==> config.mk <==
export PLATFORM = ihp-sg13g2
export DESIGN_NAME = mem_bus_arbiter
export DESIGN_NICKNAME = d
export VERILOG_FILES = /design/src/rtl/mem_bus_arbiter.sv
export SDC_FILE = /design/constraint.sdc
export NUM_CORES = 1
export LEC_CHECK = 0
export ABC_AREA = 1
export BUFFER_PORTS_ARGS = -buffer_cell sg13g2_buf_2
export CAP_MARGIN = 20
export CORE_AREA = 24 24 349 352
export CTS_BUF_LIST = sg13g2_buf_4 sg13g2_buf_8 sg13g2_buf_16
export CTS_CLUSTER_DIAMETER = 60
export DETAILED_ROUTE_END_ITERATION = 12
export DIE_AREA = 0 0 373 376
export GPL_TIMING_DRIVEN = 1
export PLACE_DENSITY_LB_ADDON = 0.15
export SETUP_SLACK_MARGIN = 0.2
export SLEW_MARGIN = 20
export SYNTH_ARGS = -nofsm -noshare
export SYNTH_HDL_FRONTEND = slang
export SYNTH_SLANG_ARGS = --single-unit
==> constraint.sdc <==
create_clock -name clk -period 2.6 [get_ports clk]
set_input_delay 0.13 -clock clk [delete_from_list [all_inputs] [get_ports clk]]
set_output_delay 0.13 -clock clk [all_outputs]
set_load 0.05 [all_outputs]
==> src/rtl/mem_bus_arbiter.sv <==
// Round-robin arbiter that serialises per-core line reads and writebacks onto one memory port.
// Define MEM_ARB_TIMEOUT_EN to enable a watchdog that ends a stuck BUSY with an error response.
module mem_bus_arbiter #(
  parameter int NUM_REQ        = 4,
  parameter int ADDR_W         = 32,
  parameter int LINE_W         = 128,
  parameter int TIMEOUT_CYCLES = 255
) (
  input  logic               clk,
  input  logic               rst,
  input  logic [NUM_REQ-1:0] req,
  input  logic [NUM_REQ-1:0] req_we,
  input  logic [ADDR_W-1:0]  req_addr  [NUM_REQ],
  input  logic [LINE_W-1:0]  req_wdata [NUM_REQ],
  output logic [NUM_REQ-1:0] grant,
  output logic [NUM_REQ-1:0] resp_valid,
  output logic [NUM_REQ-1:0] resp_err,
  output logic [LINE_W-1:0]  resp_data,
  output logic [NUM_REQ-1:0] stall,
  output logic               mem_req,
  output logic               mem_we,
  output logic [ADDR_W-1:0]  mem_addr,
  output logic [LINE_W-1:0]  mem_wdata,
  input  logic [LINE_W-1:0]  mem_read_data,
  input  logic               mem_ready
);

  localparam int PTR_W = (NUM_REQ > 1) ? $clog2(NUM_REQ) : 1;

  if (TIMEOUT_CYCLES < 1) begin : g_bad_timeout
    $error("mem_bus_arbiter: TIMEOUT_CYCLES must be at least 1");
  end

  typedef enum logic [1:0] {S_IDLE, S_BUSY, S_RESP} state_t;

  state_t             state, state_nxt;
  logic [PTR_W-1:0]   rr_ptr, rr_ptr_nxt;
  logic [PTR_W-1:0]   owner, owner_nxt;
  logic [PTR_W-1:0]   winner, cand;
  logic [NUM_REQ-1:0] grant_nxt, resp_valid_nxt, resp_err_nxt;
  logic [LINE_W-1:0]  resp_data_nxt;
  logic               mem_req_nxt, mem_we_nxt;
  logic [ADDR_W-1:0]  mem_addr_nxt;
  logic [LINE_W-1:0]  mem_wdata_nxt;

`ifdef MEM_ARB_TIMEOUT_EN
  localparam int CNT_W = $clog2(TIMEOUT_CYCLES + 1);
  logic [CNT_W-1:0] cnt, cnt_nxt;
`endif

  assign stall = req & ~resp_valid;

  // Descending scan so the candidate closest to rr_ptr is the last one written and wins.
  always_comb begin
    winner = rr_ptr;
    cand   = rr_ptr;
    for (int k = NUM_REQ - 1; k >= 0; k--) begin
      cand = PTR_W'((int'(rr_ptr) + k) % NUM_REQ);
      if (req[cand]) winner = cand;
    end
  end

  always_comb begin
    // NOTE: every output of this block is given a hold value first so no path infers a latch.
    state_nxt      = state;
    rr_ptr_nxt     = rr_ptr;
    owner_nxt      = owner;
    grant_nxt      = grant;
    resp_valid_nxt = resp_valid;
    resp_err_nxt   = resp_err;
    resp_data_nxt  = resp_data;
    mem_req_nxt    = mem_req;
    mem_we_nxt     = mem_we;
    mem_addr_nxt   = mem_addr;
    mem_wdata_nxt  = mem_wdata;
`ifdef MEM_ARB_TIMEOUT_EN
    cnt_nxt        = cnt;
`endif
    case (state)
      S_IDLE: begin
        if (|req) begin
          owner_nxt     = winner;
          grant_nxt     = NUM_REQ'(1) << winner;
          mem_req_nxt   = 1'b1;
          mem_we_nxt    = req_we[winner];
          mem_addr_nxt  = req_addr[winner];
          mem_wdata_nxt = req_wdata[winner];
`ifdef MEM_ARB_TIMEOUT_EN
          cnt_nxt       = '0;
`endif
          state_nxt     = S_BUSY;
        end
      end
      S_BUSY: begin
        if (mem_ready) begin
          mem_req_nxt    = 1'b0;
          resp_valid_nxt = NUM_REQ'(1) << owner;
          if (!mem_we) resp_data_nxt = mem_read_data;
          state_nxt      = S_RESP;
        end
`ifdef MEM_ARB_TIMEOUT_EN
        else if (cnt == CNT_W'(TIMEOUT_CYCLES - 1)) begin
          mem_req_nxt    = 1'b0;
          resp_valid_nxt = NUM_REQ'(1) << owner;
          resp_err_nxt   = NUM_REQ'(1) << owner;
          resp_data_nxt  = '0;
          state_nxt      = S_RESP;
        end else begin
          cnt_nxt = cnt + 1'b1;
        end
`endif
      end
      S_RESP: begin
        resp_valid_nxt = '0;
        resp_err_nxt   = '0;
        grant_nxt      = '0;
        rr_ptr_nxt     = (owner == PTR_W'(NUM_REQ - 1)) ? '0 : owner + 1'b1;
        state_nxt      = S_IDLE;
      end
      default: state_nxt = S_IDLE;
    endcase
  end

  // NOTE: state registers use non-blocking assignments so every flop samples pre-edge values.
  always_ff @(posedge clk) begin
    if (rst) begin
      state      <= S_IDLE;
      rr_ptr     <= '0;
      owner      <= '0;
      grant      <= '0;
      resp_valid <= '0;
      resp_err   <= '0;
      resp_data  <= '0;
      mem_req    <= 1'b0;
      mem_we     <= 1'b0;
      mem_addr   <= '0;
      mem_wdata  <= '0;
`ifdef MEM_ARB_TIMEOUT_EN
      cnt        <= '0;
`endif
    end else begin
      state      <= state_nxt;
      rr_ptr     <= rr_ptr_nxt;
      owner      <= owner_nxt;
      grant      <= grant_nxt;
      resp_valid <= resp_valid_nxt;
      resp_err   <= resp_err_nxt;
      resp_data  <= resp_data_nxt;
      mem_req    <= mem_req_nxt;
      mem_we     <= mem_we_nxt;
      mem_addr   <= mem_addr_nxt;
      mem_wdata  <= mem_wdata_nxt;
`ifdef MEM_ARB_TIMEOUT_EN
      cnt        <= cnt_nxt;
`endif
    end
  end

endmodule

---- Yosys cells after proc, flatten, opt, wreduce, memory -nomap -nowiden ----
Index checks and enable logic that the tools add are counted.
storage, ports and cells
  flip-flop bits (word level) ............. 304
operators by class
  magnitude comparators ................... 6
  shifts and indexed selects .............. 2
  $add $sub $neg .......................... 4
  eq/ne operators ......................... 5
  reductions and logical operators ........ 11
  bitwise logic cells ..................... 4
  mux-type cells .......................... 31
operators with widths
  operator                                                              number
  128-bit binary-select mux with 2-bit select                           1
  128-bit two-way mux                                                   2
  32-bit binary-select mux with 2-bit select                            1
  32-bit two-way mux                                                    2
  4-bit one-hot mux with 2 select lines                                 2
  2-bit by 3-bit < comparator with 1-bit output, second input constant  5
  2-bit two-way mux                                                     7
  1-bit binary-select mux with 2-bit select                             5
  4-bit two-way mux                                                     2
  2-bit AND reduction                                                   4
  1-bit by 2-bit << shifter with 4-bit output, first input constant     2
  1-bit two-way mux                                                     7
  3-bit AND reduction                                                   2
  2-bit nonzero test                                                    3
  2-bit by 1-bit adder with 2-bit output, second input constant         2
  2-bit adder, second input constant                                    2
  4-bit AND                                                             1
  2-bit equality test, second input constant                            2
  2-bit != test, second input constant                                  2
  4-bit NOT                                                             1
  2-bit one-hot mux with 2 select lines                                 1
  4-bit OR reduction                                                    1
  3-bit >= comparator, second input constant                            1
  2-bit NOT with 3-bit output                                           1
  4 further kinds                                                       4

---- Depth between registers and ports, before layout ----
Gate-level depths: netlist (run 1).
  depth after elaboration ................. 11
  gate-level depth with buffers ........... 19
  gate-level depth less buffers ........... 15

---- Worst setup path after synthesis (run 1) ----
OpenSTA, ideal clock, no wires.
  kind .................................... register to register
  start ................................... register rr_ptr[0]
  end ..................................... register mem_wdata[22]
  stages on the path, launching flop included .. 16
  period minus slack after synthesis ...... 1.463 ns
  data required time ...................... 2.482 ns
  setup time .............................. 0.118 ns
  path buffers ............................ 5
  arrival ................................. 1.344 ns
  slack ................................... 1.137 ns
  cell sequence ........................... dfrbpq_1 -> buf_16 -> xnor2_1 -> and2_1 -> nor2_2 -> nand2_2 -> nand3_1 -> nand2_2 -> buf_8 -> nor2_2 -> buf_8 -> buf_16 -> buf_16 -> a21oi_2 -> nor2b_1 -> nor2b_2
on the way
  word-level cells in the longest chain between the ends .. 11
  elaborated cells on any way between the ends .. 19
  those cells by class .................... add/sub: 3; mux: 15; bitwise: 1
ends and longest elaborated chain
  what                                                       line  text
  start, declared                                            37    logic [PTR_W-1:0] rr_ptr, rr_ptr_nxt;
  start signal, assigned                                     143   rr_ptr <= rr_ptr_nxt;
  2-bit adder                                                58    cand = PTR_W'((int'(rr_ptr) + k) % NUM_REQ);
  1-bit binary-select mux with 2-bit select                  59    if (req[cand]) winner = cand;
  1-bit two-way mux (not written as such)                    59
  2-bit two-way mux (3 in series)                            59
  2-bit two-way mux *                                        59
  2-bit NOT with 3-bit output (not written as such) *        87    mem_wdata_nxt = req_wdata[winner];
  128-bit binary-select mux with 2-bit select *              87
  128-bit two-way mux (not written as such) * (2 in series)  87
  end signal, assigned                                       152   mem_wdata <= mem_wdata_nxt;
  end, declared                                              23    output logic [LINE_W-1:0] mem_wdata,
Every way passes the cells marked *; elsewhere a longest branch is shown, timed or not. The select of a mux whose other input is x is not followed.
A chain may end at the register's enable or synchronous reset.

---- Final worst setup path (run 1) ----
  start ................................... register rr_ptr[0]
  end ..................................... register mem_wdata[91]
Same word-level chain as after synthesis.

==> metrics, run 1 <==
outcome finished clean; CP cell instances buf_1 -> nor2_1 -> nor3_1 -> nor2_1 -> a21oi_1 -> a21oi_2 -> inv_4 -> buf_2 -> buf_2 -> buf_1 -> buf_2 -> nand3_1 -> nand3_1 -> nor2b_1 -> nor2b_1; PD cells 351 nW/um^2; clock sinks 304; Well Taps 0; Layout area overhead 49.4%; Max Fclk 449 MHz; synthesis-stage register bit count 304; Max Root-Sink Buffers 3; r2r startpoint rr_ptr[0]; final antenna-violating net count 0; Total GRT Usage 0.137; Max VDD drop 6.30 mV; r2r setup slk 0.37 ns; detailed-route wire length per cell 37.0 um; largest stage delay on the critical path 0.29 ns; # diodes 0; Congestion Overflow GR 0; Multi-input gate area 15,000 um^2; hold slack 0.0618 ns; Setup Viol. Count Final 0; routed wire length 154 mm; mux cell area share after synthesis 0; First DRT Iteration DRCs 1,447; Syn Area/Cell 14.0 um^2; Data required, critical path 2.77 ns; HPWL after DPL 133 mm; Ports 1,085; post-synthesis xor/xnor area fraction 0.000842; register area share after synthesis 0.432; vias in the first global route 23,348; TNS Setup 0 ns; CTS tree built; H-tree Lvls 3; # nets final 4,912; Worst R2R Path Depth 15; first-pass GRT wire length 206 mm; kind of critical path flop to flop; Setup crit start kind flop; max-fanout violation count 0; hold path depth 3; Worst-Skew Late Latency 0.29 ns; largest family of logic cells by synthesized area simple AND/OR/NAND/NOR gates; min-delay worst type input pin to flop; Layout Skew 0.00896 ns; Reg2Reg Capture Point mem_wdata[91]; Initial Util 0.326; Compound-Gate Fraction of Synth Area 0.164; initial antenna violation count 0; RSZ-0062 raised after global routing no; count of maximum capacitance violations 0; Slew @ Worst Pin 0.353 ns; CTS Buf Count 63; Ys Warns 1; Netlist cell types 30; Buffers & Inverters on Critical Path 6; Worst EP arrival 2.39 ns; Post-Syn Area 34,500 um^2; Min Clock Period, post-route 2.23 ns; post-synthesis cell count 2,464; fin crit share 0.857; total power 18.1 mW; CTS root buf buf_16; Pleak 3690 nW; simple-gate share of the synthesized area 0.269; row cnt 86; FF/Latch Area 14,900 um^2; die area 140,000 um^2; worst-path fanout max 8; Crit-path slowest cell dfrbpq_1; GP Congestion 0.685; Chip Width 373 um; Worst Setup End Kind flop; vias per cell 5.47; Slew headroom 0.859; largest delay contributor family on the critical path buffers and inverters; pin count of the biggest net entering global routing 9; core box area 106,000 um^2; Die Y 376 um; Top cell by count, worst path buf_2; Port Buffers 1,080; Hold Vio Cnt, Final 0; hold path endpoint resp_data[31]; vias 22,820; share of layout cells above drive strength 1 0.320; Min-Delay Startpoint mem_read_data[31]; DRC 0; Filler Cell Count 6,586; Worst-path clk slew 0.02 ns; Final Slew Violations 0; first drt pass iteration count 5
==> stage by stage <==
stage          setup WS (ns)  cell area, um^2   util  instances
6_report               0.373            51500  0.488       4173
2_1_floorplan           1.14            36700      -       2770
4_1_cts                0.289            51400  0.487       4166
5_1_grt                0.205            51500  0.488       4173
3_5_place_dp           0.296            46200  0.437       3968
3_3_place_gp           0.292            46200  0.437       3968
==> worst reg2reg max path, stage by stage, from the launching register on <==
cell      delay (ns)
dfrbpq_1        0.29
buf_1           0.18
nor2_1          0.08
nor3_1          0.18
nor2_1          0.08
a21oi_1         0.09
a21oi_2         0.12
inv_4           0.06
buf_2           0.17
buf_2           0.18
buf_1           0.19
buf_2           0.17
nand3_1         0.10
nand3_1         0.11
nor2b_1         0.05
nor2b_1         0.05
==> cells by family (layout without fill, tap and decap cells) <==
logic type | count (synthesis) | in the layout
XOR/XNOR | 2 | 2
AO/OA/AOI/OAI | 597 | 597
AND/OR/NAND/NOR | 1038 | 1038
flip-flops | 304 | 304
buffers and inverters | 521 | 1924
other | 2 | 308
==> registers in the layout (all words and copies together) (netlist names) <==
name        cells
grant           4
mem_addr       32
mem_req         1
mem_wdata     128
mem_we          1
owner           2
resp_data     128
resp_valid      4
rr_ptr          2
state           2
==> layout by cell type (no fill, tap or decap) <==
master and count:
a21oi_1 418, a21oi_2 44, a22oi_1 3, and2_1 1, buf_1 294, buf_16 74
buf_2 1115, buf_4 4, buf_8 17, dfrbpq_1 304, dlygate4sd3_1 95, inv_1 313
inv_2 5, inv_4 6, inv_8 1, nand2_1 178, nand2_2 12, nand2b_1 1
nand3_1 490, nand3b_1 1, nand4_1 1, nor2_1 23, nor2_2 5, nor2b_1 268
nor2b_2 54, nor3_1 4, o21ai_1 132, tiehi 304, tielo 4, xnor2_1 1
xor2_1 1
==> per-layer routing <==
layer | vias up | wire length, um | track usage
Metal5 | - | 339 | 0.000828
Metal4 | 22 | 4970 | 0.00375
Metal3 | 624 | 76600 | 0.244
Metal2 | 10765 | 72400 | 0.303
Metal1 | 11409 | - | -
==> power breakdown <==
group	total [mW]	internal [mW]	switching, mW
Sequential	7.23	7.04	0.192
Combinational	4.51	1.58	2.93
Clock	6.35	4.47	1.88
Total	18.1	13.1	4.99
==> synthesized netlist by cell type <==
master	number	area share
nand2_1	178	0.037
buf_2	38	0.010
buf_16	9	0.012
nor2b_2	54	0.020
nand4_1	1	0.00032
xnor2_1	1	0.00042
a21oi_2	44	0.019
nor2_1	23	0.0048
inv_1	302	0.048
nand2b_1	1	0.00026
a21oi_1	418	0.11
xor2_1	1	0.00042
nor3_1	4	0.0011
a22oi_1	3	0.00094
nor2_2	5	0.0016
o21ai_1	132	0.035
nand3b_1	1	0.00037
inv_8	1	0.00053
tielo	1	0.00021
buf_1	86	0.018
tiehi	1	0.00021
buf_8	38	0.026
dfrbpq_1	304	0.43
inv_2	1	0.00021
inv_4	1	0.00032
nand3_1	490	0.13
and2_1	1	0.00026
nor2b_1	268	0.070
nand2_2	12	0.0038
buf_4	45	0.019
==> what timing repair did <==
| action | in CTS | in global routing |
|---|---|---|
| hold buffers | 93 | 2 |
| resized for setup | 0 | 5 |
| setup buffers | 0 | 5 |
| endpoints found under the hold margin | 93 | 2 |
| endpoints found under the setup margin | 0 | 49 |
==> worst max path at each step <==
stage | cells past startpoint | slack, ns | startpoint | to
final | 15 | 0.37 | rr_ptr[0] | mem_wdata[91]
after global routing | 17 | 0.20 | rr_ptr[0] | mem_addr[10]
after CTS | 15 | 0.29 | rr_ptr[0] | mem_wdata[91]
after detailed placement | 15 | 0.30 | rr_ptr[0] | mem_wdata[91]
after global placement | 14 | 0.29 | rr_ptr[0] | mem_wdata[10]
after floorplan | 15 | 1.14 | rr_ptr[0] | mem_wdata[22]
==> final cells by class <==
type,count,share of cell area
Sequential cell,304,0.289
Timing Repair Buffer,1514,0.272
Clock buffer,85,0.0702
Clock inverter,20,0.00278
Multi-Input combinational cell,1637,0.291
Inverter,305,0.0326
Tie cell,308,0.0434
Note: power is estimated with default switching activity, not from simulation.
==> inputs of run 2 (changes only) <==
CORE_AREA = unset   (was 24 24 349 352)
CORE_MARGIN = 24   (was unset)
CORE_UTILIZATION = 25   (was unset)
DIE_AREA = unset   (was 0 0 373 376)
PLACE_DENSITY_LB_ADDON = 0.1   (was 0.15)
==> run 2 against run 1 <==
  * Sequential power is essentially flat
  * Hold slack gained 0.011 ns
  * Clock power is essentially flat
  * Maximum frequency grew 5.2%
  * Combinational power is essentially flat
  * Total power is essentially flat
  * Largest cell class unchanged
  * Highest routed layer unchanged
==> metrics, run 2 (same netlist as run 1, synthesis figures left out) <==
outcome finished clean; FF/Latch Area 14,900 um^2 (unchanged); routed wire length 154 mm (about the same); DRC 0 (unchanged); fin crit share 0.814 (-0.0426); CTS tree built; Ports 1,085 (unchanged); RSZ-0062 raised after global routing no; initial antenna violation count 0 (unchanged); setup repair bufs after CTS 0 (unchanged); Multi-input gate area 15,000 um^2 (unchanged); commonest non-fill, non-tap cell in the layout buf_2; core box area 136,000 um^2 (+29%); Die Y 419 um (+12%); Filler Cell Count 9,098 (+38%); count of maximum capacitance violations 0 (unchanged); vias 22,155 (-2.9%); Max Root-Sink Buffers 3 (unchanged); first-pass GRT wire length 208 mm (+1.1%); Crit-path slowest cell nor3_1; Total GRT Usage 0.110 (-0.0273); HPWL after DPL 133 mm (-0.13%); Hold Vio Cnt, Final 0 (unchanged); pin count of the biggest net entering global routing 9 (unchanged); final antenna-violating net count 0 (unchanged); CTS root buf buf_16; row cnt 97 (+13%); Initial Util 0.254 (-0.0730); commonest cells after routing, fill and taps aside buf_2, nand3_1, a21oi_1, inv_1; # diodes 0 (unchanged); Chip Width 419 um (+12%); First DRT Iteration DRCs 1,278 (-12%); Pleak 5540 nW (+50%); TNS Setup 0 ns (unchanged); biggest regs mem_wdata (128), resp_data (128), mem_addr (32); die area 176,000 um^2 (+25%); Data required, critical path 2.77 ns (about the same); Congestion Overflow GR 0 (unchanged); Top cell by count, worst path buf_1; Min Clock Period, post-route 2.12 ns (-0.111 ns); Max VDD drop 10.7 mV (+70%); Top Usage Layer GRT Metal2; PD cells 348 nW/um^2 (-0.73%); detailed-route wire length per cell 36.8 um (-0.40%); CTS Buf Count 64 (+1.6%); routing usage on Metal2 0.234 (-0.0687); Setup crit start kind flop; first drt pass iteration count 4 (-1); Port Buffers 1,080 (unchanged); worst slack at placement 0.366 ns (+0.0704 ns); vias in the first global route 23,881 (+2.3%); Worst-Skew Late Latency 0.29 ns (about the same); GP Congestion 0.650 (-5.1%); worst-path fanout max 8 (unchanged); Well Taps 0 (unchanged); # nets final 4,932 (+0.41%); Max Fclk 472 MHz (+5.2%); Worst EP arrival 2.28 ns (-0.11 ns); Setup Viol. Count Final 0 (unchanged); Slew headroom 0.856 (-0.00302); clock sinks 304 (unchanged); H-tree Lvls 3 (unchanged); share of layout cells above drive strength 1 0.317 (-0.00312); vias per cell 5.29 (-3.4%); Layout area overhead 50.4%; Layout Skew 0.00592 ns (-0.00304 ns); Worst Setup End Kind flop; Slew @ Worst Pin 0.361 ns (+0.00757 ns); final setup margin 0.483 ns (+0.111 ns); Worst-path clk slew 0.02 ns (about the same); CP cell instances buf_2 -> nor2_1 -> nor3_1 -> nor2_1 -> a21oi_1 -> a21oi_2 -> inv_4 -> buf_8 -> buf_1 -> buf_1 -> buf_1 -> nand3_1 -> nand3_1 -> nor2b_1 -> nor2b_1; grt Metal4 use 0.00300 (-0.000753); Metal3 Usage GRT 0.203 (-0.0417); Final Slew Violations 0 (unchanged); max-fanout violation count 0 (unchanged); largest stage delay on the critical path 0.19 ns (-0.10 ns); min-delay worst type input pin to flop; total power 18.1 mW (about the same); kind of critical path flop to flop
==> run 2: changes by cell type in the layout (fill, tap and decap cells not counted), sizes merged <==
cell / delta
inv: -2
dlygate4sd3: +27
buf: -6
==> run 2: stage by stage <==
stage | hold slack, ns | cells | instance area [um^2] | utilization
after global routing | 0.0255 | 4192 | 51900 | 0.381
after detailed placement | 0.278 | 3965 | 46200 | 0.339
after global placement | 0.277 | 3965 | 46200 | 0.339
after CTS | 0.00153 | 4192 | 51900 | 0.381
after floorplan | 0.260 | 2770 | 36700 | -
final | 0.0728 | 4192 | 51900 | 0.381
==> run 2: cell type report <==
| type | count | share of cell area |
|---|---|---|
| tie cells | 308 | 0.0431 |
| clock inverters | 18 | 0.00269 |
| flip-flops and latches | 304 | 0.287 |
| clock buffers | 87 | 0.0693 |
| inverters | 305 | 0.0324 |
| multi-input cells | 1637 | 0.289 |
| repair buffers | 1533 | 0.277 |
==> run 2: metal layers <==
layer   vias to the layer above  routed length, um
Metal5                        -                207
Metal4                        8               3240
Metal3                      411              78400
Metal2                    10288              72600
Metal1                    11448                  -
==> run 2: path summary, 6_finish.rpt <==
check	start	slack, ns	depth (start not counted)	end
max	rr_ptr[0]	0.48	15	mem_wdata[8]
min	mem_read_data[56]	0.07	3	resp_data[56]
max reg2reg	rr_ptr[0]	0.48	15	mem_wdata[8]
min reg2reg	resp_data[121]	0.28	2	resp_data[121]
==> run 2: where the power goes <==
group          internal [mW]  switching (mW)
clock network           4.44            1.89
logic                   1.59            2.93
registers               7.04           0.176
total                   13.1            5.00
==> run 2: what timing repair did <==
action                     4_1_cts  5_1_grt
setup endpoints to repair        0       18
resized for setup                0        1
hold buffers                   122        0
hold endpoints to repair       122        0
==> run 2: critical path: cells and delay by family, from the launching register on <==
kind	cells	cell delay, ns
AOI/OAI and AO/OA	2	0.16
buffers and inverters	6	0.87
DFF	1	0.18
and+or+nand+nor	7	0.78
==> inputs of run 3 (changes only) <==
clock period = 2.2 ns   (was 2.6 ns; I/O delays follow)
==> run 3 against run 2 <==
  * The flow now finishes with violations (max-fanout violations)
  * Register-to-register slack got worse by 0.16 ns
  * Highest routed layer unchanged
  * Critical path depth shrank 3
  * Sequential share of layout area fell by 1.4 points
  * Via count is 1.6% higher
  * Final area grew 5.2%
  * Largest power group unchanged
  * Clock power is 31% higher
  * Maximum frequency rose by 13%
  * Clock skew up 0.012 ns
  * Global-route usage is 0.11 points higher
  * Cell count grew 3.0%
  * Critical path type unchanged
  * Non-clock buffer count up 114
==> metrics, run 3 (same netlist as run 1, synthesis figures left out) <==
share of layout cells above drive strength 1 0.340 (+0.0228); Total GRT Usage 0.111 (+0.00113); TNS Setup 0 ns (unchanged); initial antenna violation count 0 (unchanged); CTS Buf Count 75 (+17%); critical path startpoint rr_ptr[1]; vias in the first global route 24,336 (+1.9%); PD cells 413 nW/um^2 (+18%); core box area 136,000 um^2 (unchanged); Initial Util 0.254 (unchanged); routed wire length 156 mm (+0.74%); Die Y 419 um (unchanged); Chip Width 419 um (unchanged); Worst EP arrival 2.07 ns (-0.21 ns); CP cell instances xnor2_1 -> and2_2 -> nor2_1 -> a21oi_2 -> buf_2 -> buf_2 -> buf_2 -> buf_1 -> nand3_1 -> nand3_1 -> nor2b_1 -> nor2b_1; die area 176,000 um^2 (unchanged); Port Buffers 1,080 (unchanged); Top Usage Layer GRT Metal2; row cnt 97 (unchanged); Worst R2R Path Depth 12 (-3); Well Taps 0 (unchanged); Setup crit start kind flop; RSZ-0062 raised after global routing yes; DP Area 47,000 um^2 (+1.8%); clock sinks 304 (unchanged); Congestion Overflow GR 0 (unchanged); routing usage on Metal2 0.239 (+0.00444); max-fanout violation count 1 (+1); vias 22,514 (+1.6%); Worst-path clk slew 0.02 ns (about the same); Final Slew Violations 0 (unchanged); outcome finished with violations; commonest cells after routing, fill and taps aside buf_2, nand3_1, a21oi_1, inv_1, tiehi; Top cell by count, worst path buf_2; DRC 0 (unchanged); Buffers & Inverters on Critical Path 4 (-2); Slew @ Worst Pin 0.457 ns (+0.0960 ns); Ports 1,085 (unchanged); Final Instance Count excl. Fillers 4,317 (+3.0%); HPWL after DPL 133 mm (about the same); GP Congestion 0.653 (+0.45%); placed insts 4,007 (+1.1%); First DRT Iteration DRCs 1,212 (-5.2%); hold path depth 4 (+1); fin crit share 0.853 (+0.0388); Crit-path slowest cell dfrbpq_1; Core Util, Final 0.401 (+0.0199); min-delay worst type input pin to flop; final setup margin 0.323 ns (-0.160 ns); commonest non-fill, non-tap cell in the layout buf_2; r2r startpoint rr_ptr[1]; Min Clock Period, post-route 1.88 ns (-0.240 ns); # nets final 5,057 (+2.5%); Worst-Skew Late Latency 0.33 ns (+0.04 ns); Data required, critical path 2.40 ns (-0.37 ns); Hold Vio Cnt, Final 0 (unchanged); post-route cell area 54,600 um^2 (+5.2%); Pleak 5440 nW (-1.9%); Max Fclk 533 MHz (+13%); vias per cell 5.22 (-1.3%); worst slack at placement 0.0697 ns (-0.296 ns); final antenna-violating net count 0 (unchanged); failing checks max-fanout violations; biggest regs mem_wdata (128), resp_data (128), mem_addr (32); H-tree Lvls 4 (+1); critical path depth 12 (-3); Reg2Reg Capture Point mem_wdata[122]; CTS root buf buf_16; pin count of the biggest net entering global routing 17 (+8); Slew headroom 0.818 (-0.0383); Layout area overhead 58.3%; CTS tree built; Max VDD drop 15.4 mV (+44%); total power 22.5 mW (+25%); worst-path fanout max 8 (unchanged); largest delay contributor family on the critical path buffers and inverters; crit path to mem_wdata[122]; first-pass GRT wire length 210 mm (+1.0%); r2r setup slk 0.32 ns (-0.16 ns); Setup Viol. Count Final 0 (unchanged); Max Root-Sink Buffers 3 (unchanged); kind of critical path flop to flop; Layout Skew 0.0181 ns (+0.0121 ns); Worst Setup End Kind flop; detailed-route wire length per cell 36.0 um (-2.2%); hold slack 0.0637 ns (-0.00910 ns); count of maximum capacitance violations 0 (unchanged); grt Metal4 use 0.00305 (+0.0000472); Metal3 Usage GRT 0.202 (about the same); largest stage delay on the critical path 0.27 ns (+0.08 ns); first drt pass iteration count 5 (+1); # diodes 0 (unchanged)
==> run 3: cell types whose count changed in the layout (fill, tap and decap cells not counted), moves of 14 or more <==
| cell | change |
|---|---|
| buf_4 | +20 |
| dlygate4sd3_1 | +61 |
| buf_2 | +53 |
| buf_8 | +23 |
| nor2b_1 | -17 |
| buf_1 | -53 |
| buf_16 | +14 |
| nor2b_2 | +17 |
==> run 3: worst register-to-register path: cells and delay by family (launching register included) <==
| family | cells | stage delay (ns) |
|---|---|---|
| buffers and inverters | 4 | 0.60 |
| and+or+nand+nor | 6 | 0.54 |
| DFF | 1 | 0.27 |
| xor gates and xnor gates | 1 | 0.20 |
| AOI/OAI and AO/OA | 1 | 0.14 |
==> run 3: worst min-delay path by stage <==
stage / from / endpoint / slack (ns)
3_5_place_dp: resp_data[44] / resp_data[44] / 0.28
4_1_cts: req_wdata[286] / mem_wdata[30] / 0.0005
6_report: req_wdata[432] / mem_wdata[48] / 0.06
5_1_grt: req_wdata[500] / mem_wdata[116] / 0.003
2_1_floorplan: mem_ready / state[1] / 0.24
3_3_place_gp: resp_data[78] / resp_data[78] / 0.28
==> run 3: final cells by class <==
cell class,count,area (um^2)
inverters,305,1680
multi-input cells,1637,15000
fillers,8919,81500
repair buffers,1647,16500
clock inverters,25,214
flip-flops and latches,304,14900
clock buffers,91,4000
tie cells,308,2240
==> run 3: report_power, final <==
group	total, mW	internal [mW]	switching [mW]
combinational	5.71	2.17	3.54
clock	8.28	5.87	2.41
sequential	8.54	8.32	0.214
total	22.5	16.4	6.16
==> run 3: what timing repair did <==
action | in CTS | in global routing
hold endpoints to repair | 150 | 0
setup buffers | 2 | 9
resized for setup | 4 | 78
endpoints found under the setup margin | 55 | 146
hold buffers | 183 | 0
gates cloned | 0 | 0
pin swaps | 0 | 11
==> run 3: per-layer routing <==
| layer | share of wire | routed length (um) |
|---|---|---|
| Metal4 | 0.019 | 2890 |
| Metal2 | 0.48 | 74300 |
| Metal5 | 0.0034 | 533 |
| Metal3 | 0.50 | 77900 |
